`src/rtl/ps2_scancode_decoder_pkg.sv`:
```
// Shared definitions for the PS/2 scan-code decoder: set-2 byte constants,
// decoder state encoding and the queued key-event word layout.
package ps2_scancode_decoder_pkg;

    // Scan-code set 2 prefixes
    localparam logic [7:0] SC_E0       = 8'hE0;
    localparam logic [7:0] SC_F0       = 8'hF0;
    localparam logic [7:0] SC_E1       = 8'hE1;

    // Keyboard response bytes (only meaningful outside a prefix sequence)
    localparam logic [7:0] SC_ACK      = 8'hFA;
    localparam logic [7:0] SC_RESEND   = 8'hFE;
    localparam logic [7:0] SC_BAT_OK   = 8'hAA;
    localparam logic [7:0] SC_BAT_FAIL = 8'hFC;
    localparam logic [7:0] SC_ECHO     = 8'hEE;
    localparam logic [7:0] SC_ERR0     = 8'h00;
    localparam logic [7:0] SC_ERRF     = 8'hFF;

    // Pause is E1 followed by seven more bytes that carry no extra information
    localparam logic [2:0] PAUSE_LEN   = 3'd7;

    typedef enum logic [2:0] {
        ST_IDLE  = 3'd0,
        ST_E0    = 3'd1,
        ST_F0    = 3'd2,
        ST_E0F0  = 3'd3,
        ST_PAUSE = 3'd4
    } state_t;

    // Queued event word {ext, brk, code}; brk is the break (key release) flag
    typedef struct packed {
        logic       ext;
        logic       brk;
        logic [7:0] code;
    } evt_t;

    // Key-detect error / overrun bytes abort any sequence
    function automatic logic is_err(input logic [7:0] b);
        return (b == SC_ERR0) || (b == SC_ERRF);
    endfunction

endpackage

```
`src/rtl/ps2_scancode_decoder_if.sv`:
```
// Byte-stream input, event-queue output and keyboard response pulses of the
// scan-code decoder. The decoder uses the slave view, the CPU/host side the master view.
interface ps2_scancode_decoder_if #(
    parameter int FIFO_AW = 3
);
    logic [7:0]       rx_data;
    logic             rx_ready;
    logic [7:0]       evt_code;
    logic             evt_ext;
    logic             evt_release;
    logic             evt_valid;
    logic             evt_ack;
    logic [FIFO_AW:0] evt_count;
    logic             overflow;
    logic             clr_overflow;
    logic             kbd_ack;
    logic             kbd_resend;
    logic             kbd_bat_ok;
    logic             kbd_bat_fail;
    logic             kbd_echo;
    logic             kbd_err;

    modport slave (
        input  rx_data, rx_ready, evt_ack, clr_overflow,
        output evt_code, evt_ext, evt_release, evt_valid, evt_count, overflow,
        output kbd_ack, kbd_resend, kbd_bat_ok, kbd_bat_fail, kbd_echo, kbd_err
    );

    modport master (
        output rx_data, rx_ready, evt_ack, clr_overflow,
        input  evt_code, evt_ext, evt_release, evt_valid, evt_count, overflow,
        input  kbd_ack, kbd_resend, kbd_bat_ok, kbd_bat_fail, kbd_echo, kbd_err
    );
endinterface

```
`src/rtl/ps2_event_fifo.sv`:
```
// Show-ahead synchronous FIFO for 10-bit key events. A push while full is
// accepted only when a pop happens in the same cycle; the head reads as zero when empty.
module ps2_event_fifo #(
    parameter int AW = 3
) (
    input  logic        clk,
    input  logic        rst_n,
    input  logic        push,
    input  logic [9:0]  wr_data,
    input  logic        pop,
    output logic [9:0]  rd_data,
    output logic        full,
    output logic        empty,
    output logic [AW:0] count
);
    localparam int          DEPTH    = 1 << AW;
    localparam logic [AW:0] FULL_CNT = (AW + 1)'(DEPTH);

    logic [9:0]    mem [0:DEPTH-1];
    logic [AW-1:0] wr_ptr_reg;
    logic [AW-1:0] rd_ptr_reg;
    logic [AW:0]   count_reg;
    logic          do_push;
    logic          do_pop;

    assign empty   = (count_reg == '0);
    assign full    = (count_reg == FULL_CNT);
    assign do_pop  = pop & ~empty;
    assign do_push = push & (~full | do_pop);
    assign count   = count_reg;
    assign rd_data = empty ? 10'd0 : mem[rd_ptr_reg];

    // Storage write; contents need no reset because the head is masked while empty
    always_ff @(posedge clk) begin
        if (do_push) begin
            mem[wr_ptr_reg] <= wr_data;
        end
    end

    // Pointer and occupancy tracking; pointers wrap naturally at 2**AW
    always_ff @(posedge clk or negedge rst_n) begin
        if (!rst_n) begin
            wr_ptr_reg <= '0;
            rd_ptr_reg <= '0;
            count_reg  <= '0;
        end else begin
            if (do_push) wr_ptr_reg <= wr_ptr_reg + AW'(1);
            if (do_pop)  rd_ptr_reg <= rd_ptr_reg + AW'(1);
            case ({do_push, do_pop})
                2'b10:   count_reg <= count_reg + (AW + 1)'(1);
                2'b01:   count_reg <= count_reg - (AW + 1)'(1);
                default: count_reg <= count_reg;
            endcase
        end
    end

endmodule

```
`src/rtl/ps2_scancode_decoder.sv`:
```
// Scan-code set 2 decoder: folds E0/F0/E1 prefix sequences into single key
// events queued in a FIFO, and turns keyboard response bytes into one-cycle pulses.
module ps2_scancode_decoder
    import ps2_scancode_decoder_pkg::*;
#(
    parameter int FIFO_AW = 3,
    parameter int TO_W    = 20
) (
    input logic                   clk,
    input logic                   rst_n,
    ps2_scancode_decoder_if.slave bus
);
    // Timeout fires on the idle cycle that would bring the counter to all-ones
    localparam logic [TO_W-1:0] TO_LAST = {{(TO_W-1){1'b1}}, 1'b0};

    state_t          state_reg, state_next;
    logic [2:0]      pause_cnt_reg, pause_cnt_next;
    logic [TO_W-1:0] to_cnt_reg, to_cnt_next;
    logic            timeout;

    logic            push;
    evt_t            push_evt;
    evt_t            head;
    logic            fifo_full;
    logic            fifo_empty;
    logic            pop_req;
    logic            overflow_reg;

    // Pulse order: ack, resend, bat_ok, bat_fail, echo, err
    logic [5:0]      kbd_next;
    logic [5:0]      kbd_reg;

    logic [7:0]      b;
    assign b = bus.rx_data;

    assign timeout = (state_reg != ST_IDLE) && !bus.rx_ready && (to_cnt_reg == TO_LAST);
    assign pop_req = bus.evt_ack & ~fifo_empty;

    // State, pause counter and timeout counter registers
    always_ff @(posedge clk or negedge rst_n) begin
        if (!rst_n) begin
            state_reg     <= ST_IDLE;
            pause_cnt_reg <= '0;
            to_cnt_reg    <= '0;
        end else begin
            state_reg     <= state_next;
            pause_cnt_reg <= pause_cnt_next;
            to_cnt_reg    <= to_cnt_next;
        end
    end

    // Next-state logic: prefix tracking, Pause byte swallowing and timeout abort
    always_comb begin
        state_next     = state_reg;
        pause_cnt_next = pause_cnt_reg;
        if (bus.rx_ready) begin
            unique case (state_reg)
                ST_IDLE: begin
                    if (b == SC_E0) begin
                        state_next = ST_E0;
                    end else if (b == SC_F0) begin
                        state_next = ST_F0;
                    end else if (b == SC_E1) begin
                        state_next     = ST_PAUSE;
                        pause_cnt_next = PAUSE_LEN;
                    end
                end
                ST_E0: begin
                    if (b == SC_F0)      state_next = ST_E0F0;
                    else if (b == SC_E0) state_next = ST_E0;
                    else                 state_next = ST_IDLE;
                end
                ST_F0, ST_E0F0: begin
                    state_next = ST_IDLE;
                end
                ST_PAUSE: begin
                    pause_cnt_next = pause_cnt_reg - 3'd1;
                    if (pause_cnt_reg == 3'd1) state_next = ST_IDLE;
                end
                default: state_next = ST_IDLE;
            endcase
        end else if (timeout) begin
            state_next = ST_IDLE;
        end
        // Counter only runs while a sequence is open and the keyboard is silent
        if (state_reg == ST_IDLE || bus.rx_ready || timeout) begin
            to_cnt_next = '0;
        end else begin
            to_cnt_next = to_cnt_reg + TO_W'(1);
        end
    end

    // Output decode: FIFO push word and response pulses for the current byte
    always_comb begin
        push     = 1'b0;
        push_evt = '0;
        kbd_next = '0;
        if (bus.rx_ready) begin
            unique case (state_reg)
                ST_IDLE: begin
                    case (b)
                        SC_E0, SC_F0, SC_E1: ;
                        SC_ACK:              kbd_next[5] = 1'b1;
                        SC_RESEND:           kbd_next[4] = 1'b1;
                        SC_BAT_OK:           kbd_next[3] = 1'b1;
                        SC_BAT_FAIL:         kbd_next[2] = 1'b1;
                        SC_ECHO:             kbd_next[1] = 1'b1;
                        SC_ERR0, SC_ERRF:    kbd_next[0] = 1'b1;
                        default: begin
                            push     = 1'b1;
                            push_evt = '{ext: 1'b0, brk: 1'b0, code: b};
                        end
                    endcase
                end
                ST_E0: begin
                    if (b == SC_F0 || b == SC_E0) begin
                        push = 1'b0;
                    end else if (is_err(b)) begin
                        kbd_next[0] = 1'b1;
                    end else begin
                        push     = 1'b1;
                        push_evt = '{ext: 1'b1, brk: 1'b0, code: b};
                    end
                end
                ST_F0, ST_E0F0: begin
                    if (is_err(b)) begin
                        kbd_next[0] = 1'b1;
                    end else begin
                        push     = 1'b1;
                        push_evt = '{ext: (state_reg == ST_E0F0), brk: 1'b1, code: b};
                    end
                end
                ST_PAUSE: begin
                    if (pause_cnt_reg == 3'd1) begin
                        push     = 1'b1;
                        push_evt = '{ext: 1'b0, brk: 1'b0, code: SC_E1};
                    end
                end
                default: push = 1'b0;
            endcase
        end
    end

    // Response pulses are registered so each lasts exactly one cycle
    always_ff @(posedge clk or negedge rst_n) begin
        if (!rst_n) kbd_reg <= '0;
        else        kbd_reg <= kbd_next;
    end

    // Sticky overflow: a dropped event wins over a simultaneous clear
    always_ff @(posedge clk or negedge rst_n) begin
        if (!rst_n)                                overflow_reg <= 1'b0;
        else if (push && fifo_full && !pop_req)    overflow_reg <= 1'b1;
        else if (bus.clr_overflow)                 overflow_reg <= 1'b0;
    end

    ps2_event_fifo #(
        .AW(FIFO_AW)
    ) u_fifo (
        .clk     (clk),
        .rst_n   (rst_n),
        .push    (push),
        .wr_data (push_evt),
        .pop     (bus.evt_ack),
        .rd_data (head),
        .full    (fifo_full),
        .empty   (fifo_empty),
        .count   (bus.evt_count)
    );

    assign bus.evt_code     = head.code;
    assign bus.evt_ext      = head.ext;
    assign bus.evt_release  = head.brk;
    assign bus.evt_valid    = ~fifo_empty;
    assign bus.overflow     = overflow_reg;
    assign bus.kbd_ack      = kbd_reg[5];
    assign bus.kbd_resend   = kbd_reg[4];
    assign bus.kbd_bat_ok   = kbd_reg[3];
    assign bus.kbd_bat_fail = kbd_reg[2];
    assign bus.kbd_echo     = kbd_reg[1];
    assign bus.kbd_err      = kbd_reg[0];

endmodule

```
`src/flat_wrapper.sv`:
```
// flat-port wrapper written by rule: the top's interface ports become plain ports
module ps2_scancode_decoder_flat import ps2_scancode_decoder_pkg::*;
#(
    parameter int FIFO_AW = 3,
    parameter int TO_W    = 20
)
  (clk, rst_n, bus_rx_data, bus_rx_ready, bus_evt_ack, bus_clr_overflow, bus_evt_code, bus_evt_ext, bus_evt_release, bus_evt_valid, bus_evt_count, bus_overflow, bus_kbd_ack, bus_kbd_resend, bus_kbd_bat_ok, bus_kbd_bat_fail, bus_kbd_echo, bus_kbd_err);
  ps2_scancode_decoder_if #(.FIFO_AW(FIFO_AW)) bus_i ();
  input logic clk;
  input logic rst_n;
  input wire logic [$bits(bus_i.rx_data)-1:0] bus_rx_data;
  input wire logic [$bits(bus_i.rx_ready)-1:0] bus_rx_ready;
  input wire logic [$bits(bus_i.evt_ack)-1:0] bus_evt_ack;
  input wire logic [$bits(bus_i.clr_overflow)-1:0] bus_clr_overflow;
  output wire logic [$bits(bus_i.evt_code)-1:0] bus_evt_code;
  output wire logic [$bits(bus_i.evt_ext)-1:0] bus_evt_ext;
  output wire logic [$bits(bus_i.evt_release)-1:0] bus_evt_release;
  output wire logic [$bits(bus_i.evt_valid)-1:0] bus_evt_valid;
  output wire logic [$bits(bus_i.evt_count)-1:0] bus_evt_count;
  output wire logic [$bits(bus_i.overflow)-1:0] bus_overflow;
  output wire logic [$bits(bus_i.kbd_ack)-1:0] bus_kbd_ack;
  output wire logic [$bits(bus_i.kbd_resend)-1:0] bus_kbd_resend;
  output wire logic [$bits(bus_i.kbd_bat_ok)-1:0] bus_kbd_bat_ok;
  output wire logic [$bits(bus_i.kbd_bat_fail)-1:0] bus_kbd_bat_fail;
  output wire logic [$bits(bus_i.kbd_echo)-1:0] bus_kbd_echo;
  output wire logic [$bits(bus_i.kbd_err)-1:0] bus_kbd_err;
  assign bus_i.rx_data = bus_rx_data;
  assign bus_i.rx_ready = bus_rx_ready;
  assign bus_i.evt_ack = bus_evt_ack;
  assign bus_i.clr_overflow = bus_clr_overflow;
  assign bus_evt_code = bus_i.evt_code;
  assign bus_evt_ext = bus_i.evt_ext;
  assign bus_evt_release = bus_i.evt_release;
  assign bus_evt_valid = bus_i.evt_valid;
  assign bus_evt_count = bus_i.evt_count;
  assign bus_overflow = bus_i.overflow;
  assign bus_kbd_ack = bus_i.kbd_ack;
  assign bus_kbd_resend = bus_i.kbd_resend;
  assign bus_kbd_bat_ok = bus_i.kbd_bat_ok;
  assign bus_kbd_bat_fail = bus_i.kbd_bat_fail;
  assign bus_kbd_echo = bus_i.kbd_echo;
  assign bus_kbd_err = bus_i.kbd_err;
  ps2_scancode_decoder #(.FIFO_AW(FIFO_AW), .TO_W(TO_W)) u_core (.clk(clk), .rst_n(rst_n), .bus(bus_i));
endmodule
```
`config.mk`:
```
export PLATFORM = asap7
export DESIGN_NAME = ps2_scancode_decoder_flat
export DESIGN_NICKNAME = d
export VERILOG_FILES = /design/src/rtl/ps2_scancode_decoder_pkg.sv /design/src/rtl/ps2_scancode_decoder_if.sv /design/src/rtl/ps2_event_fifo.sv /design/src/rtl/ps2_scancode_decoder.sv /design/src/flat_wrapper.sv
export SDC_FILE = /design/constraint.sdc
export NUM_CORES = 1
export LEC_CHECK = 0
export BUFFER_PORTS_ARGS = -buffer_cell BUFx2_ASAP7_75t_R
export CAP_MARGIN = 20
export CORE_ASPECT_RATIO = 1.1
export CORE_UTILIZATION = 39
export CORNER = WC
export DETAILED_ROUTE_END_ITERATION = 7
export HOLD_SLACK_MARGIN = 10.0
export SETUP_SLACK_MARGIN = 15.0
export SKIP_LAST_GASP = 1
export SLEW_MARGIN = 20
export SYNTH_ARGS = -nofsm -noshare
export SYNTH_HDL_FRONTEND = slang
export SYNTH_HIERARCHICAL = 1
export SYNTH_MINIMUM_KEEP_SIZE = 0
export SYNTH_SLANG_ARGS = --single-unit
```
`constraint.sdc`:
```
# times in ps, capacitances in fF
create_clock -name clk -period 1280 [get_ports clk]
set_clock_uncertainty 10 [all_clocks]
set_input_delay 64 -clock clk [delete_from_list [all_inputs] [get_ports clk]]
set_output_delay 64 -clock clk [all_outputs]
set_load 10 [all_outputs]
```
# --- Word level (Yosys, flattened, before mapping) ---
# Memory sizes are Yosys's and may differ from the RTL's.
# Cells that the tools add are included.
word_totals:
  ff_bits: 43
  mem_bits_rw: 80
  inputBits: 13
  out_inout_bits: 22
  word_cells: 110
  mem_count: 1
mem_list:
  columns: ["memory", "words", "word_bits", "rd", "rd_clocked_by_memory_dff", "write_ports", "line", "source"]
  rows:
  - ["u_core.u_fifo.mem", 8, 10, 1, 0, 1, "ps2_event_fifo.sv:19", "logic [9:0] mem [0:DEPTH-1];"]
op_classes:
  add_sub_neg: 6
  eq_ne: 23
  n_mux: 44
  n_bitwise: 5
  reduce_logical: 23
op_table:
  columns: ["op", "n"]
  rows:
  - ["equality test 8 bit (second input constant)", 9]
  - ["2-to-1 mux 10 bit", 5]
  - ["one-hot mux 10 bit (4 select lines)", 1]
  - ["2-to-1 mux 3 bit", 10]
  - ["adder 20 x 1 -> 20 bit (second input constant)", 1]
  - ["equality test 20 bit (second input constant)", 1]
  - ["2-to-1 mux 20 bit", 1]
  - ["2-to-1 mux 1 bit", 18]
  - ["2-to-1 mux 8 bit", 2]
  - ["OR reduction 10 bit", 1]
  - ["one-hot mux 3 bit (3 select lines)", 1]
  - ["logical NOT 8 bit", 1]
  - ["one-hot mux 4 bit (2 select lines)", 1]
  - ["nonzero test 2 bit", 4]
  - ["adder 3 x 1 -> 3 bit (second input constant)", 2]
  - ["equality test 3 x 1 -> 1 bit (second input constant)", 2]
  - ["equality test 3 x 2 -> 1 bit (second input constant)", 2]
  - ["2-to-1 mux 6 bit", 1]
  - ["one-hot mux 3 bit (2 select lines)", 1]
  - ["2-to-1 mux 5 bit", 1]
  - ["!= test 5 x 2 -> 1 bit (second input constant)", 1]
  - ["AND reduction 5 bit", 1]
  - ["adder 4 x 1 -> 4 bit (second input constant)", 1]
  - ["equality test 4 bit (second input constant)", 1]
  - ["21 further kinds", 32]

# --- Longest topological paths before layout ---
# Gate-level depths: netlist of the first run.
logic_depth:
  word_depth: 9
  ltp_mapped: 17

# --- Hierarchy ---
# The synthesis of the first run kept the hierarchy.
by_module_without_submodules:
  columns: ["mod", "n_inst", "cells_each", "area_each_um2", "seq_area_each_um2"]
  rows:
  - ["ps2_event_fifo", 1, 557, 66.310, 27.119]
  - ["ps2_scancode_decoder", 1, 202, 27.687, 12.510]

# --- Worst setup path after synthesis of the first run ---
# Ideal clock, no wire load.
synth_path:
  kind: "reg-to-reg"
  startpoint: "register u_core.state_reg[2]"
  endpoint: "register u_core.u_fifo.count_reg[2], in the netlist u_core/u_fifo/count[2]"
  setup_time_ps: 13.8
  arrival_time_ps: 784.6
  t_required_ps: 1256.2
  setup_slack_ps: 471.6
  stages_incl_launch_ff: 18
  path_buffers: 4
  period_less_slack_ps: 808.4
  path_cell_list: "DFFASRHQNx1 BUFx2 AND3x1 INVx1 AO21x1 AOI211x1 AO21x1 BUFx2 OA21x2 BUFx2 INVx1 OA211x2 BUFx2 FAx1 INVx1 OR4x1 OA211x2 OR4x1"
synth_via:
  elab_chain_len: 7
  elab_cells_between_ends: 13
synth_rtl:
  columns: ["item", "line", "source"]
  rows:
  - ["start: declaration", "ps2_scancode_decoder.sv:16", "state_t state_reg, state_next;"]
  - ["start signal: assignment", "ps2_scancode_decoder.sv:46", "state_reg <= state_next;"]
  - ["equality test 3 x 2 -> 1 bit", "ps2_scancode_decoder.sv:99", "unique case (state_reg)"]
  - ["OR reduction 2 bit", "ps2_scancode_decoder.sv:99", null]
  - ["one-hot mux 1 bit (4 select lines) (*)", "ps2_scancode_decoder.sv:99", null]
  - ["2-to-1 mux 1 bit (*)", "ps2_scancode_decoder.sv:98", "if (bus.rx_ready) begin"]
  - ["net u_core.push", "ps2_scancode_decoder.sv:21", "logic push;"]
  - ["bitwise AND 1 bit (*)", "ps2_event_fifo.sv:29", "assign do_push = push & (~full | do_pop);"]
  - ["equality test 2 x 1 -> 1 bit / equality test 2 bit (equally long branches)", "ps2_event_fifo.sv:49", "case ({do_push, do_pop})"]
  - ["one-hot mux 4 bit (2 select lines) / nonzero test 2 bit (equally long branches)", null, null]
  - ["end signal: assignment", "ps2_event_fifo.sv:50", "2'b10: count_reg <= count_reg + (AW + 1)'(1);"]
  - ["end signal: assignment", "ps2_event_fifo.sv:51", "2'b01: count_reg <= count_reg - (AW + 1)'(1);"]
  - ["end signal: assignment", "ps2_event_fifo.sv:52", "default: count_reg <= count_reg;"]
  - ["end: declaration", "ps2_event_fifo.sv:22", "logic [AW:0] count_reg;"]
# The timed path passes the listed nets; every way through them passes the cells marked *.
# A chain may end at the register's enable or synchronous reset.

# --- Worst setup path in the final report of the first run ---
# Same ends and word-level chain as after synthesis.

==> results of run 1 <==
==> metal layers <==
layer	track usage, %	vias to the layer above
M5	2.00	0
M3	16.6	309
M2	18.4	3732
M4	1.85	38
M6	0	0
M1	-	2691
M7	0	-
==> Yosys cell counts, types with 9 or more instances <==
library cell	instances	share of area, %
INVx1	117	5.4
AND3x1	107	10
AO21x1	102	9.5
DFFHQNx1	80	25
BUFx2	43	3.3
DFFASRHQNx1	43	17
NAND2x1	43	4.0
AND2x2	31	2.9
OA211x2	26	3.2
OR3x1	25	2.3
AND4x1	21	2.3
OR4x1	21	2.3
OA21x2	16	1.7
AOI22x1	11	1.7
NOR2x1	9	0.84
==> path summary, 6_finish.rpt <==
check | from | endpoint | slack [ps] | depth (start not counted)
worst max-delay path | u_core/state_reg[2] | u_core/u_fifo/count[2] | 435 | 13
worst min-delay path | bus_rx_data[0] | u_core/kbd_reg[1] | 16 | 4
worst max register to register | u_core/state_reg[2] | u_core/u_fifo/count[2] | 435 | 13
worst min register to register | u_core/pause_cnt_reg[2] | u_core/pause_cnt_reg[2] | 82 | 1
max in group asynchronous | rst_n | u_core/state_reg[0] | 1172 | 4
min in group asynchronous | rst_n | u_core/u_fifo/count[3] | 23 | 4
==> worst max-delay path, delay by kind of cell, from the launching register on <==
kind | cells | cell delay [ps]
simple gates | 3 | 176
fa+ha+maj | 1 | 59
buf+inv | 3 | 110
flops | 1 | 132
compound gates | 6 | 348
==> kinds of logic after synthesis <==
kind of cell / Yosys count
AND/OR/NAND/NOR: 284
other: 2
buffers and inverters: 168
AO/OA/AOI/OAI: 173
flip-flops: 123
adder cells (fa/ha/maj): 1
XOR/XNOR: 8
==> report_power, final <==
part / internal (mW) / switching, mW / leakage (nW)
Sequential: 0.124 / 0.0189 / 310
Clock: 0.0629 / 0.0359 / 105
Combinational: 0.0876 / 0.125 / 738
==> final cells by class <==
class                           count  area share, %
Timing Repair Buffer               60           4.59
Sequential cell                   123           37.5
Tie cell                           43           1.78
Tap cell                          120           3.31
Multi-Input combinational cell    466           42.9
Clock inverter                      5          0.317
Inverter                          118           4.91
Clock buffer                       27           4.72
==> flow_metrics.env, run 1 <==
export IMPL_cts_tree="done"
export IMPL_hp_class="in -> reg"
export IMPL_syn_area_um2=94.0
export IMPL_synthFlopType="DFFHQNx1"
export IMPL_worst_pin_slew_ps=198
export IMPL_path_clk_slew_ps=22
export IMPL_dr_max_layer_used="M5"
export IMPL_cp_required_ps=1385
export IMPL_yosys_area_share_simple_pct=27.9
export IMPL_clock_path_buffers=2
export IMPL_largest_register_ffs=80
export IMPL_period_share_pct=66.0
export IMPL_grt_overflow_total=0
export IMPL_max_cap_viol_count=0
export IMPL_cts_setup_buffers=0
export IMPL_yosys_register_bits=123
export IMPL_core_rowCount=60
export IMPL_clock_sinks=123
export IMPL_layout_common_cells="INVx1 (118), AND3x1 (107), AO21x1 (102)"
export IMPL_core_area_um2=239
export IMPL_gp_congestion=0.568
export IMPL_synthCells=759
export IMPL_grt_pass1_vias=6013
export IMPL_initial_core_util_pct=39.4
export IMPL_area_growth_pct=12.5
export IMPL_arrival_ps=950
export IMPL_placed_cell_area_um2=98.3
export IMPL_numPortBuffers=34
export IMPL_ant_nets=0
export IMPL_endpoint_kind="flop"
export IMPL_drive_gt1_share_pct=22.6
export IMPL_n_fill_cell=1261
export IMPL_timing_final_ws_setup_ps=435
export IMPL_clock_latency_ps=123
export IMPL_ir_drop_mv=2.40
export IMPL_post_cts_resized=0
export IMPL_fmax_mhz=1180
export IMPL_async_reset_ff_share_pct=35.0
export IMPL_dp_slack_ps=448
export IMPL_hpwlAfterDp_mm=1.34
export IMPL_m3_length_mm=1.05
export IMPL_m4_length_um=129
export IMPL_slew_violations=0
export IMPL_cp_common_cell="INVx1"
export IMPL_grt_max_degree=62
export IMPL_grt_use_total_pct=7.99
export IMPL_power_mw=0.455
export IMPL_relSlewSlack_pct=38.0
export IMPL_drc=0
export IMPL_cp_slowest_stage_delay_ps=132
export IMPL_chipHeight_um=18.3
export IMPL_root_buffer="BUFx4"
export IMPL_htree_levels=4
export IMPL_synth_compound_area_share_pct=18.8
export IMPL_ys_seq_area_share_pct=42.2
export IMPL_hold_violations=0
export IMPL_synthXorXnorAreaFrac_pct=1.36
export IMPL_finalInstanceArea_um2=106
export IMPL_path_max_fanout=11
export IMPL_worstSetupPathType="reg -> reg"
export IMPL_regArea_um2=39.6
export IMPL_status="completed"
export IMPL_worst_path_max_delay_cell="DFFASRHQNx1"
export IMPL_stdcell_count=962
export IMPL_avgSynthCellArea_um2=0.124
export IMPL_tns_ps=0
export IMPL_synth_warnings=34
export IMPL_diodes=0
export IMPL_final_setup_viol_count=0
export IMPL_wl_m2_um=807
export IMPL_first_pass_iters=4
export IMPL_place_inst=907
export IMPL_io_pins=35
export IMPL_worstPathCellList="AND3x1 -> INVx1 -> AO21x1 -> AOI211x1 -> AO21x1 -> OA21x2 -> INVx1 -> OA211x2 -> FAx1 -> INVx1 -> OR4x1 -> OA211x2 -> OR4x1"
export IMPL_cts_hold_buffers=18
export IMPL_powerDensity_nw_per_um2=4310
export IMPL_whs_ps=16.0
export IMPL_wl_per_cell_um=2.11
export IMPL_power_static_leakage_nw=1150
export IMPL_nets=843
export IMPL_grt_pass1_wl_mm=3.11
export IMPL_rsz0062_at_grt="no"
export IMPL_period_needed_ps=845
export IMPL_multi_input_area_um2=45.3
export IMPL_die_w_um=16.8
export IMPL_synth_comb_area_leader="simple AND/OR/NAND/NOR gates"
export IMPL_viasPerCell=7.04
export IMPL_die_area_um2=307
export IMPL_via_count=6770
export IMPL_synth_distinct_cells=38
export IMPL_final_util_pct=44.3
export IMPL_wl_mm=2.03
export IMPL_synth_fa_ha_area_share_pct=0.217
export IMPL_numCtsBuffers=17
export IMPL_layout_commonest_cell="INVx1"
export IMPL_drt_iter0_drc=217
export IMPL_crit_path_start_kind="flop"
(Power assumes the default switching activity.)
==> run 2: changes to the inputs <==
--- a/config.mk
+++ b/config.mk
@@ -5,6 +5,7 @@
 export SDC_FILE = /design/constraint.sdc
 export NUM_CORES = 1
 export LEC_CHECK = 0
+export ABC_AREA = 1
 export BUFFER_PORTS_ARGS = -buffer_cell BUFx2_ASAP7_75t_R
 export CAP_MARGIN = 20
 export CORE_ASPECT_RATIO = 1.1
==> constraint.sdc (replaced) <==
# times in ps, capacitances in fF
create_clock -name clk -period 810 [get_ports clk]
set_clock_uncertainty 10 [all_clocks]
set_input_delay 40.5 -clock clk [delete_from_list [all_inputs] [get_ports clk]]
set_output_delay 40.5 -clock clk [all_outputs]
set_load 10 [all_outputs]
==> run 2 against run 1 <==
Clock power increased by 41%; synthesized cell count increased by 10%; cell area increased by 11%; synthesized area increased by 11%; critical path type unchanged; critical endpoint is now u_core/u_fifo/count[0].
==> flow_metrics.env, run 2 <==
export IMPL_wl_per_cell_um=2.00
export IMPL_power_static_leakage_nw=1230
export IMPL_path_clk_slew_ps=22
export IMPL_slew_violations=0
export IMPL_max_cap_viol_count=0
export IMPL_grt_overflow_total=0
export IMPL_endpoint_kind="flop"
export IMPL_fmax_mhz=1330
export IMPL_critPathLaunch="u_core/pause_cnt_reg[0]"
export IMPL_ir_drop_mv=3.16
export IMPL_synthFlopType="DFFHQNx1"
export IMPL_initial_core_util_pct=39.6
export IMPL_clock_path_buffers=2
export IMPL_grt_use_total_pct=7.99
export IMPL_yosysTopAreaCell="DFFHQNx1"
export IMPL_async_reset_ff_share_pct=35.0
export IMPL_drive_gt1_share_pct=20.2
export IMPL_ys_seq_area_share_pct=37.8
export IMPL_synthCells=838
export IMPL_numCtsBuffers=17
export IMPL_synthTopCellsByCount="OAI21x1 (150), INVx1 (149), DFFHQNx1 (80), NAND2x1 (80), NOR2x1 (57)"
export IMPL_clock_sinks=123
export IMPL_worstSetupPathType="reg -> reg"
export IMPL_hp_class="in -> reg"
export IMPL_chipHeight_um=19.2
export IMPL_grt_max_degree=31
export IMPL_crit_path_start_kind="flop"
export IMPL_drt_iter0_drc=156
export IMPL_io_pins=35
export IMPL_hold_violations=0
export IMPL_drc=0
export IMPL_cts_setup_buffers=0
export IMPL_die_w_um=17.6
export IMPL_r2r_slack_ps=60
export IMPL_synth_area_leaders="DFFHQNx1 (22%), OAI21x1 (17%), DFFASRHQNx1 (16%)"
export IMPL_layout_common_cells="INVx1 (150), OAI21x1 (150), NAND2x1 (80), DFFHQNx1 (80), BUFx2 (75)"
export IMPL_wl_mm=2.14
export IMPL_yosys_register_bits=123
export IMPL_cp_required_ps=889
export IMPL_period_needed_ps=750
export IMPL_powerDensity_nw_per_um2=6420
export IMPL_rsz0062_at_grt="no"
export IMPL_finalInstanceArea_um2=117
export IMPL_status="completed"
export IMPL_final_setup_viol_count=0
export IMPL_synth_distinct_cells=37
export IMPL_htree_levels=4
export IMPL_viasPerCell=6.58
export IMPL_largest_register_ffs=80
export IMPL_relSlewSlack_pct=36.9
export IMPL_synth_warnings=34
export IMPL_synth_most_common_cell="OAI21x1"
export IMPL_cts_tree="done"
export IMPL_hpwlAfterDp_mm=1.52
export IMPL_ant_nets=0
export IMPL_nets=947
export IMPL_tns_ps=0
export IMPL_first_pass_iters=4
export IMPL_r2r_start="u_core/pause_cnt_reg[0]"
export IMPL_core_area_um2=265
export IMPL_grt_pass1_vias=6538
export IMPL_avgSynthCellArea_um2=0.125
export IMPL_diodes=0
export IMPL_via_count=7059
export IMPL_clock_latency_ps=122
export IMPL_gp_congestion=0.547
export IMPL_numPortBuffers=34
export IMPL_placed_cell_area_um2=110
export IMPL_syn_area_um2=105
export IMPL_period_share_pct=92.6
export IMPL_grt_pass1_wl_mm=3.39
export IMPL_worst_pin_slew_ps=202
export IMPL_area_growth_pct=11.7
export IMPL_root_buffer="BUFx4"
export IMPL_worstHoldStart="bus_rx_data[5]"
export IMPL_die_area_um2=338
export IMPL_core_rowCount=63
export IMPL_path_max_fanout=17
export IMPL_arrival_ps=829
export IMPL_synth_top_area_share_pct=22.3
==> run 2: cell count changes in the layout (fill, tap and decap cells not counted), moves of 21 or more <==
cell     before  now
OAI21x1       4  150
OR4x1        21    0
NOR2x1        9   57
AND3x1      107   29
OA211x2      26    2
NAND2x1      43   80
INVx1       118  150
AO21x1      102   43
==> run 2: cell families (layout without fill, tap and decap cells) <==
logic type               after synthesis  after routing  synth area share [%]
AO/OA/AOI/OAI                        264            264                  28.5
flip-flops                           123            123                  37.8
buffers and inverters                193            260                  9.73
AND/OR/NAND/NOR                      247            247                  22.4
other                                  2             43                0.0835
XOR/XNOR                               8              8                  1.22
adder cells (fa/ha/maj)                1              1                 0.195
==> run 2: area by class of cell <==
type	count	area, um^2
Fill cell	1421	147
Multi-Input combinational cell	520	54.9
Sequential cell	123	39.6
Inverter	153	6.77
Timing Repair Buffer	75	5.57
Clock buffer	24	4.14
Tap cell	126	3.67
Tie cell	43	1.88
Clock inverter	8	0.554
==> run 2: repair_timing <==
item	CTS	global route
hold endpoints to repair	29	0
resized for setup	0	0
hold buffers	26	0
==> run 2: worst max-delay path: stages, from the launching register on <==
cell and delay, ps:
DFFASRHQNx1 108, INVx1 37, AND3x1 49, AND3x1 71
AOI21x1 28, NAND2x1 27, OAI21x1 22, INVx1 44
INVx1 43, AOI21x1 77, BUFx3 77, NAND2x1 30
AND2x2 42, XOR2x2 48
==> run 2: final timing paths <==
path | end | cells after the start
max | u_core/u_fifo/count[0] | 13
max in group asynchronous | u_core/kbd_reg[0] | 5
max reg2reg | u_core/u_fifo/count[0] | 13
min | u_core/kbd_reg[1] | 4
min reg2reg | u_core/to_cnt_reg[11] | 1
min in group asynchronous | u_core/to_cnt_reg[12] | 5
==> run 2: metal layers <==
metal / vias to the layer above / GRT usage [%] / wire length, um
M5: 0 / 1.82 / 40
M6: 0 / 0 / 0
M7: - / 0 / 0
M1: 2857 / - / -
M3: 253 / 16.9 / 1110
M2: 3908 / 18.4 / 868
M4: 41 / 1.66 / 120
==> run 2: metrics by stage <==
stage | instances | setup WS (ps) | power [mW] | hold slack [ps] | util (%)
after floorplan | 879 | 109 | 0.564 | 2.25 | -
after global placement | 1014 | 72.2 | 0.616 | 59.1 | 41.8
after detailed placement | 1014 | 60.1 | 0.617 | 59.9 | 41.8
after CTS | 1072 | 55.9 | 0.757 | 10.9 | 44.3
after global routing | 1072 | 25.3 | 0.781 | 12.7 | 44.3
final | 1072 | 59.7 | 0.751 | 13.5 | 44.3
==> run 2: report_power, final <==
part	switching (mW)	internal (mW)	total (mW)
combinational	0.249	0.130	0.380
clock	0.0575	0.0828	0.140
sequential	0.0298	0.201	0.231
total	0.337	0.414	0.751
==> run 3: changes to the inputs <==
--- a/config.mk
+++ b/config.mk
@@ -13,6 +13,7 @@
 export CORNER = WC
 export DETAILED_ROUTE_END_ITERATION = 7
 export HOLD_SLACK_MARGIN = 10.0
+export RECOVER_POWER = 50
 export SETUP_SLACK_MARGIN = 15.0
 export SKIP_LAST_GASP = 1
 export SLEW_MARGIN = 20
==> run 3 against run 2 <==
Count of clock-buffer cells in the layout unchanged; die area unchanged; critical path type unchanged; critical endpoint unchanged; critical path depth unchanged; largest cell class unchanged; worst setup slack about the same; core utilization down 0.061 points; first-iteration DRC count unchanged.
==> flow_metrics.env, run 3 (synthesis results as in run 2) <==
export IMPL_layout_commonest_cell="INVx1"
export IMPL_fmax_mhz=1330
export IMPL_slew_violations=0
export IMPL_ir_drop_mv=3.16
export IMPL_max_cap_viol_count=0
export IMPL_period_needed_ps=750
export IMPL_path_clk_slew_ps=22
export IMPL_final_setup_viol_count=0
export IMPL_p_seq_share_pct=30.7
export IMPL_viasPerCell=6.58
export IMPL_min_to="u_core/kbd_reg[1]"
export IMPL_grt_pass1_wl_mm=3.39
export IMPL_diodes=0
export IMPL_die_w_um=17.6
export IMPL_core_rowCount=63
export IMPL_cp_required_ps=889
export IMPL_drive_gt1_share_pct=20.0
export IMPL_chipHeight_um=19.2
export IMPL_post_cts_resized=0
export IMPL_clock_sinks=123
export IMPL_die_area_um2=338
export IMPL_gp_congestion=0.547
export IMPL_critPathLaunch="u_core/pause_cnt_reg[0]"
export IMPL_power_static_leakage_nw=1230
export IMPL_cts_tree="done"
export IMPL_first_pass_iters=4
export IMPL_via_count=7056
export IMPL_tns_ps=0
export IMPL_power_mw=0.751
export IMPL_grt_use_total_pct=7.99
export IMPL_clkPwrFrac_pct=18.7
export IMPL_grt_overflow_total=0
export IMPL_drc=0
export IMPL_largest_register_ffs=80
export IMPL_numCtsBuffers=17
export IMPL_layout_common_cells="INVx1 (152), OAI21x1 (150), NAND2x1 (80), DFFHQNx1 (80), BUFx2 (75)"
export IMPL_grt_pass1_vias=6538
export IMPL_crit_path_start_kind="flop"
export IMPL_hold_violations=0
export IMPL_ant_nets=0
export IMPL_r2r_end="u_core/u_fifo/count[0]"
export IMPL_nets=947
export IMPL_cts_setup_buffers=0
export IMPL_period_share_pct=92.6
export IMPL_endpoint_kind="flop"
export IMPL_root_buffer="BUFx4"
export IMPL_numPortBuffers=34
export IMPL_m4_length_um=122
export IMPL_worst_pin_slew_ps=202
export IMPL_area_growth_pct=11.6
export IMPL_htree_levels=4
export IMPL_relSlewSlack_pct=36.9
export IMPL_path_max_fanout=17
export IMPL_wl_per_cell_um=2.00
export IMPL_clock_latency_ps=122
export IMPL_grt_max_degree=31
export IMPL_powerDensity_nw_per_um2=6420
export IMPL_clock_path_buffers=2
export IMPL_hold_depth=4
export IMPL_worstSetupPathType="reg -> reg"
export IMPL_r2r_slack_ps=60
export IMPL_finalInstanceArea_um2=117
export IMPL_io_pins=35
export IMPL_power_frac_comb_pct=50.6
export IMPL_wl_mm=2.14
export IMPL_power_switching_mw=0.336
export IMPL_wl_m2_um=863
export IMPL_hpwlAfterDp_mm=1.52
export IMPL_status="completed"
export IMPL_arrival_ps=829
export IMPL_core_area_um2=265
export IMPL_reg2reg_depth=13
export IMPL_m3_length_mm=1.12
export IMPL_r2r_start="u_core/pause_cnt_reg[0]"
export IMPL_placed_cell_area_um2=110
export IMPL_drt_iter0_drc=156
export IMPL_p_int_mw=0.413
export IMPL_worstHoldStart="bus_rx_data[5]"
export IMPL_hp_class="in -> reg"
export IMPL_p_sw_share_pct=44.8
export IMPL_rsz0062_at_grt="no"
export IMPL_initial_core_util_pct=39.6
run 3: worst max-delay path by stage:
stage	to	slack (ps)	cells past startpoint
floorplan	u_core/u_fifo/count[2]	109	16
global placement	u_core/u_fifo/count[0]	72	13
detailed placement	u_core/u_fifo/count[0]	60	13
CTS	u_core/u_fifo/count[0]	56	13
global route	u_core/u_fifo/count[0]	25	13
finish	u_core/u_fifo/count[0]	60	13
run 3: layout make-up:
class	instances	area [um^2]
Sequential cell	123	39.6
Multi-Input combinational cell	520	54.7
Tap cell	126	3.67
Clock buffer	24	4.14
Inverter	153	6.72
Clock inverter	8	0.554
Timing Repair Buffer	75	5.57
Tie cell	43	1.88
Fill cell	1423	148
run 3: power by group through the flow:
stage                     clock network (mW)  logic [mW]  registers (mW)
after floorplan                            0       0.337           0.227
after global placement                     0       0.381           0.235
after detailed placement                   0       0.381           0.235
after CTS                              0.142       0.384           0.231
after global routing                   0.148       0.399           0.233
final                                  0.140       0.380           0.230
run 3: routing by layer:
layer / share of wire (%) / GRT usage (%)
M3: 52 / 16.9
M4: 5.7 / 1.66
M6: 0 / 0
M5: 1.9 / 1.82
M7: 0 / 0
M2: 40 / 18.4
run 3: worst max-delay path, cell delays in order (launching register included):
cell,delay (ps)
DFFASRHQNx1,108
INVx1,37
AND3x1,49
AND3x1,71
AOI21x1,28
NAND2x1,27
OAI21x1,22
INVx1,44
INVx1,43
AOI21x1,77
BUFx3,77
NAND2x1,30
AND2x2,42
XOR2x2,48
run 3: through the flow:
step	hold WS (ps)	cells	worst slack [ps]	util (%)
finish	13.5	1072	59.6	44.2
global route	12.7	1072	25.2	44.2
CTS	10.9	1072	55.9	44.3
detailed placement	59.9	1014	60.1	41.8
global placement	59.1	1014	72.2	41.8
floorplan	2.25	879	109	-
run 3: timing repair:
item	CTS	global route
hold buffers	26	0
endpoints found under the hold margin	29	0
setup endpoints to repair	0	0
